[config.mk]
export PLATFORM = ihp-sg13g2
export DESIGN_NAME = multicycle_control
export DESIGN_NICKNAME = d
export VERILOG_FILES = /design/src/rtl/multicycle_control.sv
export SDC_FILE = /design/constraint.sdc
export NUM_CORES = 1
export LEC_CHECK = 0
export BUFFER_PORTS_ARGS = -buffer_cell sg13g2_buf_4
export CORE_AREA = 18 18 81 84
export DETAILED_ROUTE_END_ITERATION = 12
export DIE_AREA = 0 0 99 102
export GPL_ROUTABILITY_DRIVEN = 0
export GPL_TIMING_DRIVEN = 0
export HOLD_SLACK_MARGIN = 0.02
export PLACE_DENSITY_LB_ADDON = 0.08
export SKIP_LAST_GASP = 1
export SLEW_MARGIN = 5
export SYNTH_ARGS = -nofsm -noshare
export SYNTH_HDL_FRONTEND = slang
export SYNTH_SLANG_ARGS = --single-unit
[constraint.sdc]
create_clock -name clk -period 0.8 [get_ports clk]
set_input_delay 0 -clock clk [delete_from_list [all_inputs] [get_ports clk]]
set_output_delay 0 -clock clk [all_outputs]
set_load 0.01 [all_outputs]
[src/rtl/multicycle_control.sv]
// multicycle_control
//   Main controller of a multicycle MIPS-style datapath. It is a Moore FSM
//   that steps each instruction through FETCH/DECODE and then through the
//   opcode-specific execute, memory and writeback states.
//
//   Ports:
//     clk       system clock; the state register updates on its rising edge
//     rst       asynchronous, active-high reset; forces FETCH
//     Op        opcode field, instruction bits [31:26]
//     Zero      ALU zero flag; gates PCEn in BRANCH
//     PCEn      program counter write enable
//     IorD      memory address select (0 = PC, 1 = ALUOut)
//     MemWrite  data memory write strobe
//     IRWrite   instruction register load
//     RegDst    write register select (0 = rt, 1 = rd)
//     MemtoReg  register write data (0 = ALUOut, 1 = memory data register)
//     RegWrite  register file write enable
//     ALUSrcA   ALU A select (0 = PC, 1 = register A)
//     ALUSrcB   ALU B select (00 = B, 01 = 4, 10 = sext imm, 11 = sext imm << 2)
//     ALUOp     ALU control (00 = add, 01 = subtract, 10 = decode funct)
//     PCSrc     next PC select (00 = ALU result, 01 = ALUOut, 10 = jump target)
//     State     current state code, for debug
//
//   state   | meaning
//   FETCH   | read instruction at PC, PC <= PC + 4
//   DECODE  | read registers, compute branch target
//   MEMADR  | compute lw/sw address
//   MEMRD   | read data memory
//   MEMWB   | write loaded word to rt
//   MEMWR   | write data memory
//   EXECUTE | R-type ALU operation
//   ALUWB   | write ALU result to rd
//   BRANCH  | compare for beq, load PC when equal
//   ADDIEX  | add immediate
//   ADDIWB  | write addi result to rt
//   JUMP    | load jump target into PC

module multicycle_control (
    input  logic       clk,
    input  logic       rst,
    input  logic [5:0] Op,
    input  logic       Zero,
    output logic       PCEn,
    output logic       IorD,
    output logic       MemWrite,
    output logic       IRWrite,
    output logic       RegDst,
    output logic       MemtoReg,
    output logic       RegWrite,
    output logic       ALUSrcA,
    output logic [1:0] ALUSrcB,
    output logic [1:0] ALUOp,
    output logic [1:0] PCSrc,
    output logic [3:0] State
);

    typedef enum logic [3:0] {
        S_FETCH   = 4'd0,
        S_DECODE  = 4'd1,
        S_MEMADR  = 4'd2,
        S_MEMRD   = 4'd3,
        S_MEMWB   = 4'd4,
        S_MEMWR   = 4'd5,
        S_EXECUTE = 4'd6,
        S_ALUWB   = 4'd7,
        S_BRANCH  = 4'd8,
        S_ADDIEX  = 4'd9,
        S_ADDIWB  = 4'd10,
        S_JUMP    = 4'd11
    } state_t;

    localparam logic [5:0] OP_RTYPE = 6'b000000;
    localparam logic [5:0] OP_LW    = 6'b100011;
    localparam logic [5:0] OP_SW    = 6'b101011;
    localparam logic [5:0] OP_BEQ   = 6'b000100;
    localparam logic [5:0] OP_ADDI  = 6'b001000;
    localparam logic [5:0] OP_J     = 6'b000010;

    state_t state_q, state_d;
    logic   pcen_raw, irwrite_raw;

    always_comb begin
        state_d = S_FETCH;
        case (state_q)
            S_FETCH:  state_d = S_DECODE;
            S_DECODE: begin
                case (Op)
                    OP_LW, OP_SW: state_d = S_MEMADR;
                    OP_RTYPE:     state_d = S_EXECUTE;
                    OP_BEQ:       state_d = S_BRANCH;
                    OP_ADDI:      state_d = S_ADDIEX;
                    OP_J:         state_d = S_JUMP;
                    default:      state_d = S_FETCH;
                endcase
            end
            // Op is re-sampled here rather than remembered from DECODE.
            S_MEMADR:  state_d = (Op == OP_SW) ? S_MEMWR : S_MEMRD;
            S_MEMRD:   state_d = S_MEMWB;
            S_EXECUTE: state_d = S_ALUWB;
            S_ADDIEX:  state_d = S_ADDIWB;
            default:   state_d = S_FETCH;
        endcase
    end

    always_ff @(posedge clk or posedge rst) begin
        if (rst) state_q <= S_FETCH;
        else     state_q <= state_d;
    end

    always_comb begin
        pcen_raw    = 1'b0;
        IorD        = 1'b0;
        MemWrite    = 1'b0;
        irwrite_raw = 1'b0;
        RegDst      = 1'b0;
        MemtoReg    = 1'b0;
        RegWrite    = 1'b0;
        ALUSrcA     = 1'b0;
        ALUSrcB     = 2'b00;
        ALUOp       = 2'b00;
        PCSrc       = 2'b00;
        case (state_q)
            S_FETCH: begin
                ALUSrcB     = 2'b01;
                irwrite_raw = 1'b1;
                pcen_raw    = 1'b1;
            end
            S_DECODE: ALUSrcB = 2'b11;
            S_MEMADR, S_ADDIEX: begin
                ALUSrcA = 1'b1;
                ALUSrcB = 2'b10;
            end
            S_MEMRD: IorD = 1'b1;
            S_MEMWB: begin
                MemtoReg = 1'b1;
                RegWrite = 1'b1;
            end
            S_MEMWR: begin
                IorD     = 1'b1;
                MemWrite = 1'b1;
            end
            S_EXECUTE: begin
                ALUSrcA = 1'b1;
                ALUOp   = 2'b10;
            end
            S_ALUWB: begin
                RegDst   = 1'b1;
                RegWrite = 1'b1;
            end
            S_BRANCH: begin
                ALUSrcA  = 1'b1;
                ALUOp    = 2'b01;
                PCSrc    = 2'b01;
                pcen_raw = Zero;   // combinational: PC loads only when equal
            end
            S_ADDIWB: RegWrite = 1'b1;
            S_JUMP: begin
                PCSrc    = 2'b10;
                pcen_raw = 1'b1;
            end
            default: ;
        endcase
    end

    // Held in FETCH by reset, but the PC and IR must not load while held.
    assign PCEn    = pcen_raw & ~rst;
    assign IRWrite = irwrite_raw & ~rst;
    assign State   = state_q;

endmodule

Word-level counts from Yosys, hierarchy flattened:

Cells that the tools add are included.

* register bits after elaboration: 4
* input bits: 9
* output and inout port bits: 18
* logic and storage cells: 42

* eq/ne operators: 16
* muxes and demuxes: 14
* bitwise operators: 3
* reductions and logical operators: 8

Operator list (number)
* 4-bit one-hot mux with 6 select lines: 1
* 4-bit one-hot mux with 5 select lines: 1
* 4-bit by 3-bit == test with 1-bit output (second input constant): 4
* 4-bit == test (second input constant): 4
* 6-bit == test (second input constant): 2
* 4-bit by 2-bit == test with 1-bit output (second input constant): 2
* 2-bit one-hot mux with 2 select lines: 2
* 2-bit OR reduction: 4
* 1-bit two-way mux: 7
* 6-bit by 2-bit == test with 1-bit output (second input constant): 1
* 6-bit by 3-bit == test with 1-bit output (second input constant): 1
* 6-bit by 4-bit == test with 1-bit output (second input constant): 1
* 6-bit zero test: 1
* 2-bit one-hot mux with 3 select lines: 1
* 4-bit by 1-bit == test with 1-bit output (second input constant): 1
* 4-bit zero test: 1
* 4-bit OR reduction: 1
* 3-bit two-way mux: 1
* 3-bit OR reduction: 1
* 1-bit AND: 2
* 1-bit one-hot mux with 2 select lines: 1
* 1-bit inverter: 1

Depth between registers and ports, before layout:

Gate-level depths: netlist (run 1).

* word-level depth: 4
* gate-level depth with buffers: 5
* mapped depth without buffers: 4

Worst setup path after synthesis (run 1):

No wires, ideal clock.

* path kind: reg-to-reg
* start: reg state_q[3] (netlist: State[3])
* end: reg state_q[3] (netlist: State[3])
* setup time: 0.120 ns
* arrival time: 0.687 ns
* data required time: 0.680 ns
* setup slack: -0.007 ns
* stages on the path, launching flop included: 6
* path buffers: 1
* period minus slack after synthesis: 0.807 ns
* cells stage by stage: dfrbpq_1 -> buf_8 -> or2_2 -> nor3_2 -> nand4_1 -> nand2b_1

* cells in the longest elaborated chain, start to end: 2
* elaborated cells on any way between the ends: 7
* classes of those cells: eq/ne (5); mux (1); reduce/logical (1)

RTL lines
* start, declared: line 79 `state_t state_q, state_d;`
* start signal, assigned: line 107 `else state_q <= state_d;`
* 4-bit == test (tied with other cells): line 84 `case (state_q)`
* 4-bit one-hot mux with 6 select lines (*): line 84
* named net state_d[3]: line 79

The timed path passes the listed nets; every way through them passes the cells marked *.

Worst setup path in the final report (run 1):

* start: reg state_q[1] (netlist: State[1])
* end: reg state_q[3] (netlist: State[3])

The elaborated chain is that of the path after synthesis.

==> results of run 1 <==
-- worst paths after layout --
check	slack (ns)	end	startpoint	cells after the start
max reg2reg	-0.05	State[3]	State[1]	5
max in group asynchronous	0.62	State[1]	rst	2
min	0.1	State[3]	Op[4]	4
max	-0.05	State[3]	State[1]	5
min in group asynchronous	0.15	State[0]	rst	2
min reg2reg	0.40	State[0]	State[0]	2
-- critical path: stages, from the launching register on --
cell and delay [ns]:
dfrbpq_2 0.19, buf_8 0.09, or2_2 0.18, nor3_2 0.12, nand4_1 0.10, nand2b_1 0.05
-- synthesized netlist by cell type --
cell / count
and2_1: 1
dfrbpq_1: 4
xnor2_1: 3
nor4_1: 4
buf_8: 1
o21ai_1: 5
a21oi_1: 4
nor3_1: 3
nor3_2: 1
nor2_1: 8
buf_2: 1
nand2_1: 6
or4_1: 1
a221oi_1: 1
a21o_1: 2
inv_1: 6
nand3_1: 1
or2_2: 2
buf_1: 2
nand2b_1: 6
a22oi_1: 1
nor2b_1: 2
nand4_1: 1
-- final cells by class --
| class | instances | area share, % |
|---|---|---|
| inverters | 6 | 2.34 |
| plain buffers | 1 | 1.60 |
| multi-input cells | 52 | 39.3 |
| repair buffers | 40 | 41.1 |
| flip-flops and latches | 4 | 13.8 |
| clock buffers | 3 | 1.85 |
-- logic make-up (layout without fill, tap and decap cells) --
| group | count (synthesis) | count (layout) |
|---|---|---|
| DFF | 4 | 4 |
| buffers and inverters | 10 | 50 |
| AOI/OAI and AO/OA | 13 | 13 |
| xor gates and xnor gates | 3 | 3 |
| and+or+nand+nor | 36 | 36 |
-- power groups by stage --
stage	registers [mW]	logic, mW	clock network [mW]
floorplan	0.405	0.375	0
global placement	0.405	0.777	0
detailed placement	0.387	0.820	0
CTS	0.414	1.03	0.128
global route	0.421	1.18	0.140
finish	0.415	1.09	0.123
-- cell usage in the layout, fill, tap and decap left out, types with 2 or more instances in the layout --
cell type | synthesis | routed
nand2_1 | 6 | 3
xnor2_1 | 3 | 3
o21ai_1 | 5 | 5
inv_1 | 6 | 5
nor4_2 | 0 | 2
nor4_1 | 4 | 2
nor2_2 | 0 | 2
nor3_2 | 1 | 4
dfrbpq_2 | 0 | 4
a21o_1 | 2 | 2
nand2_2 | 0 | 3
nand2b_1 | 6 | 5
buf_2 | 1 | 6
buf_4 | 0 | 24
nor2_1 | 8 | 6
a21oi_1 | 4 | 3
buf_1 | 2 | 6
buf_8 | 1 | 7
or2_2 | 2 | 2
-- layer usage --
| layer | vias up | track usage (%) | routed length (um) |
|---|---|---|---|
| Metal2 | 240 | 9.31 | 1390 |
| Metal4 | 0 | 0 | 28 |
| Metal1 | 308 | - | - |
| Metal5 | - | 0 | 0 |
| Metal3 | 6 | 5.43 | 1070 |
-- timing repair --
| action | CTS | global route |
|---|---|---|
| pin swaps | 6 | 8 |
| resized for setup | 31 | 7 |
| setup buffers | 8 | 2 |
| hold buffers | 0 | 0 |
| setup endpoints to repair | 17 | 16 |
==> summary.md, run 1 <==
| Metric | Value |
|---|---|
| Highest clock rate | `between 1 and 1.5 GHz` |
| Count of final hold-check violations | `0` |
| Nets@finish | `117` |
| # DRC | `0` |
| Fillers | `274` |
| Die Ht | `roughly 100 um` |
| TritonCTS buffer count | `3` |
| Maximum VDD drop | `0.00489 V` |
| Total GRT Usage | `between 3 and 4%` |
| Fin Clk Skew | `0.00360 ns` |
| Syn Inst Count | `66` |
| Area grow syn2layout | `89.3%` |
| Yosys cell types | `23` |
| Clock share of power | `7.5%` |
| Largest family of logic cells by synthesized area | `simple AND/OR/NAND/NOR gates` |
| Tap cell count | `0` |
| Routed WL | `2.48 mm` |
| Placed cell areas | `between 0.001 and 0.0015 mm^2` |
| Complex-gate fraction of the synthesized area | `approximately 17%` |
| Pint | `1.05 mW` |
| Simple-Gate Fraction of Synth Area | `42.0%` |
| Sw Ratio | `35.6%` |
| Sequential power share | `roughly 25%` |
| WP data arrival | `0.87 ns` |
| DPL Wire Length | `between 1.5 and 2 mm` |
| Gate power share | `between 60% and 70%` |
| CTS clk-pin slew, worst paths | `0.03 ns` |
| Dominant cell type by area after synthesis | `dfrbpq_1` |
| Status | `finished with violations` |
| Slew margin rel. | `a little over nine tenths` |
| CTS tree | `built` |
| Multi-input gate area | `579 um^2` |
| CP Class | `register to register` |
| Setup TNS | `-0.213 ns` |
| Number of global-route vias before repair | `597` |
| Synthesized area | `778 um^2` |
| Post-synthesis mux area share | `0%` |
| Yosys top cell area share | `25.2%` |
| Post-synthesis xor/xnor area fraction | `under 10%` |
| Vias per cell | `5.23` |
| # setup viols final | `9` |
| Total number of vias | `554` |
| Max-fanout violation count | `0` |
| # IOs | `27` |
| Hold Slack | `0.0958 ns` |
| Overall power | `1.63 mW` |
| Share of cells above drive strength 1 | `55.7%` |
| Dpl ws | `-0.209 ns` |
| RSZ-0062 raised after global routing | `yes` |
| Max Transition Viols Final | `0` |
| Final Cycle Share | `106%` |
| CP startpoint kind | `register` |
| Antenna diode count | `0` |
| Failing checks | `setup timing` |
| Initial antenna violation count | `0` |
| DIE WIDTH | `99 um` |
| Hold/Removal Path Class | `input port to register` |
| Worst-margin pin slew | `0.154 ns` |
| Sink Count | `4` |
| Initial detailed-routing violation count | `34` |
| Starting Density | `slightly below 20%` |
| Worst-path maximum fanout | `8` |
| Register bit total from synthesis | `4` |
| Clock insertion delay at the later pin of the skew report | `0.14 ns` |
| Max_cap viols | `0` |
| Mapped Nets | `75` |
| Synth Warn # | `1` |
| Design Area, Final | `around 0.0015 mm^2` |
| FF+latch area | `approximately 200 um^2` |
| Placed cell count | `96` |
| Post-route setup slack | `-0.0467 ns` |
| Layout Cells excl Fill | `106` |
| Clk root buf | `buf_2` |
| Core area | `0.00401 mm^2` |
| Router iterations before antenna repair | `4` |
| Largest net degree at the start of global routing | `9` |
| Clock tree buffer depth | `2` |
| Routed wire per std cell | `23.4 um` |
| Critical Path Sink Type | `register` |
| Synth top area cells | `dfrbpq_1 (25%), nor2_1 (7.5%), nand2b_1 (7.0%)` |
| Die ar. | `a little over 0.01 mm^2` |
| IO Port Bufs | `26` |
| Sequential area share after synthesis | `25.2%` |
| Leakage power | `roughly 170 nW` |
| Global-route wire length before repair | `3.96 mm` |
| Pwr dens | `roughly 1100 mW/mm^2` |
| Final Util | `36.7%` |
| Switching pwr | `581 uW` |
| Critical path required time | `0.82 ns` |
| Grt total ovfl | `0` |
| CTS H-tree lvls | `1` |
| Tmin final | `0.847 ns` |
| Synth Area per Inst | `11.8 um^2` |
| DRT antenna net count | `0` |
| Max FFs per register | `4` |
| Num rows | `17` |
Note: power is estimated with default switching activity, not from simulation.
==> run 2, diff against run 1 <==
==> constraint.sdc (replaced) <==
create_clock -name clk -period 0.8 [get_ports clk]
set_input_delay 0.04 -clock clk [delete_from_list [all_inputs] [get_ports clk]]
set_output_delay 0.04 -clock clk [all_outputs]
set_load 0.01 [all_outputs]
==> summary.md, run 2 (synthesized netlist as in run 1, its figures left out) <==
| Metric | Value |
|---|---|
| Final Cycle Share | `113% (+7.0 points)` |
| Global-route wire length before repair | `3.94 mm (-0.56%)` |
| Worst-margin pin slew | `0.154 ns (-0.0000246 ns)` |
| Placed cell count | `96 (unchanged)` |
| Total number of vias | `582 (+5.1%)` |
| WP data arrival | `0.92 ns (+0.05 ns)` |
| Cts hold-fix bufs | `0 (unchanged)` |
| Most frequent cells in the layout | `buf_4 (24), buf_1 (11), buf_8 (9), buf_2 (9)` |
| Share of cells above drive strength 1 | `60.3% (+4.7 points)` |
| Max-fanout violation count | `0 (unchanged)` |
| Highest clock rate | `1.11 GHz (-6.2%)` |
| Max_cap viols | `0 (unchanged)` |
| HP Start | `Op[4]` |
| CP max stage cell | `dfrbpq_2` |
| Antenna diode count | `0 (unchanged)` |
| Setup TNS | `-0.708 ns (-0.494 ns)` |
| Fillers | `267 (-2.6%)` |
| Nets@finish | `127 (+8.5%)` |
| Worst-path maximum fanout | `5 (-3)` |
| Post-route setup slack | `-0.103 ns (-0.0559 ns)` |
| Die Ht | `102 um (unchanged)` |
| Maximum VDD drop | `0.00946 V (+93%)` |
| FF+latch area | `203 um^2 (unchanged)` |
| Total GRT Usage | `3.60% (+0.010 points)` |
| Fin Clk Skew | `0.00354 ns (-0.0000658 ns)` |
| IO Port Bufs | `26 (unchanged)` |
| Routed wire per std cell | `22.0 um (-6.2%)` |
| Num rows | `17 (unchanged)` |
| Largest net degree at the start of global routing | `9 (unchanged)` |
| Critical path required time | `0.82 ns (about the same)` |
| DIE WIDTH | `99 um (unchanged)` |
| Die ar. | `0.0101 mm^2 (unchanged)` |
| Routed WL | `2.55 mm (+2.7%)` |
| RSZ-0062 raised after global routing | `yes` |
| DRT antenna net count | `0 (unchanged)` |
| Hold/Removal Path Class | `input port to register` |
| Max FFs per register | `4 (unchanged)` |
| Initial antenna violation count | `0 (unchanged)` |
| Commonest non-fill, non-tap cell in the layout | `buf_4` |
| Tap cell count | `0 (unchanged)` |
| # DRC | `0 (unchanged)` |
| Area grow syn2layout | `107%` |
| Pwr dens | `1120 mW/mm^2 (+1.2%)` |
| Worst Hold End | `State[3]` |
| Number of global-route vias before repair | `605 (+1.3%)` |
| Dpl ws | `-0.209 ns (unchanged)` |
| Initial detailed-routing violation count | `27 (-21%)` |
| Leakage power | `164 nW (-4.0%)` |
| Layout Cells excl Fill | `116 (+9.4%)` |
| DPL Wire Length | `1.89 mm (unchanged)` |
| Sink Count | `4 (unchanged)` |
| CP cell instances | `buf_16, or2_2, buf_8, nor3_2, nand4_1, nand2b_1` |
| Status | `finished with violations` |
| CP Class | `register to register` |
| Final Util | `40.2% (+3.4 points)` |
| Max Transition Viols Final | `0 (unchanged)` |
| Starting Density | `19.4% (unchanged)` |
| Multi-input gate area | `606 um^2 (+4.7%)` |
| Router iterations before antenna repair | `4 (unchanged)` |
| Core area | `0.00401 mm^2 (unchanged)` |
| Worst hold path cell count | `4 (unchanged)` |
| # setup viols final | `13 (+4)` |
| FF-to-FF setup slack | `-0.10 ns (-0.06 ns)` |
| Clock insertion delay at the later pin of the skew report | `0.14 ns (about the same)` |
| R2R Path End | `State[3]` |
| TritonCTS buffer count | `3 (unchanged)` |
| Clk root buf | `buf_2` |
| # IOs | `27 (unchanged)` |
| Clock tree buffer depth | `2 (unchanged)` |
| Tmin final | `0.903 ns (+0.0559 ns)` |
| CP max stage delay | `0.20 ns (about the same)` |
| CTS H-tree lvls | `1 (unchanged)` |
| Slew margin rel. | `93.8% (about the same)` |
| Grt total ovfl | `0 (unchanged)` |
| Count of final hold-check violations | `0 (unchanged)` |
| Failing checks | `setup timing` |
| CTS tree | `built` |
| Vias per cell | `5.02 (-4.0%)` |
| R2R cell count | `6 (+1)` |
| R2R Path Start | `State[3]` |
| CTS clk-pin slew, worst paths | `0.03 ns (about the same)` |
| CP startpoint kind | `register` |
| Worst setup startpoint | `State[3]` |
| Critical Path Sink Type | `register` |
## run 2: routing by layer
layer   share of wire [%]  global-route usage (%)  routed length [um]
Metal4               0.82                       0                  21
Metal2                 55                    9.21                1410
Metal3                 44                    5.54                1120
Metal5                  0                       0                   0
## run 2: stage by stage
stage                     hold WS [ns]  total power, mW  cell area [um^2]
after global placement           0.266             1.18              1160
final                            0.135             1.80              1610
after floorplan                  0.119            0.780               778
after detailed placement         0.262             1.21              1180
after CTS                        0.125             1.64              1460
after global routing             0.150             1.93              1610
## run 2: power breakdown
group	internal, mW	switching, mW
Clock	0.0731	0.0499
Sequential	0.367	0.0445
Combinational	0.741	0.529
Total	1.18	0.623
## run 2: repair_timing
action | CTS | global route
setup buffers | 11 | 8
pin swaps | 8 | 12
endpoints found under the setup margin | 17 | 17
gates resized for setup | 32 | 18
## run 2: cell type report
class	instances	share of cell area, %
Multi-Input combinational cell	52	37.6
Clock buffer	3	1.69
Inverter	6	2.14
Timing Repair Buffer	49	43.9
Buffer	2	2.03
Sequential cell	4	12.6
## run 2: how the worst max path moves through the flow
stage | endpoint | cells past startpoint
2_1_floorplan | State[3] | 5
3_3_place_gp | State[3] | 4
3_5_place_dp | State[3] | 6
4_1_cts | State[3] | 6
5_1_grt | IRWrite | 4
6_report | State[3] | 6
## run 2: worst max-delay path: cells and delay by family, from the launching register on
family / cells / cell delay, ns
buffers and inverters: 2 / 0.17
flip-flops: 1 / 0.20
AND/OR/NAND/NOR: 4 / 0.41
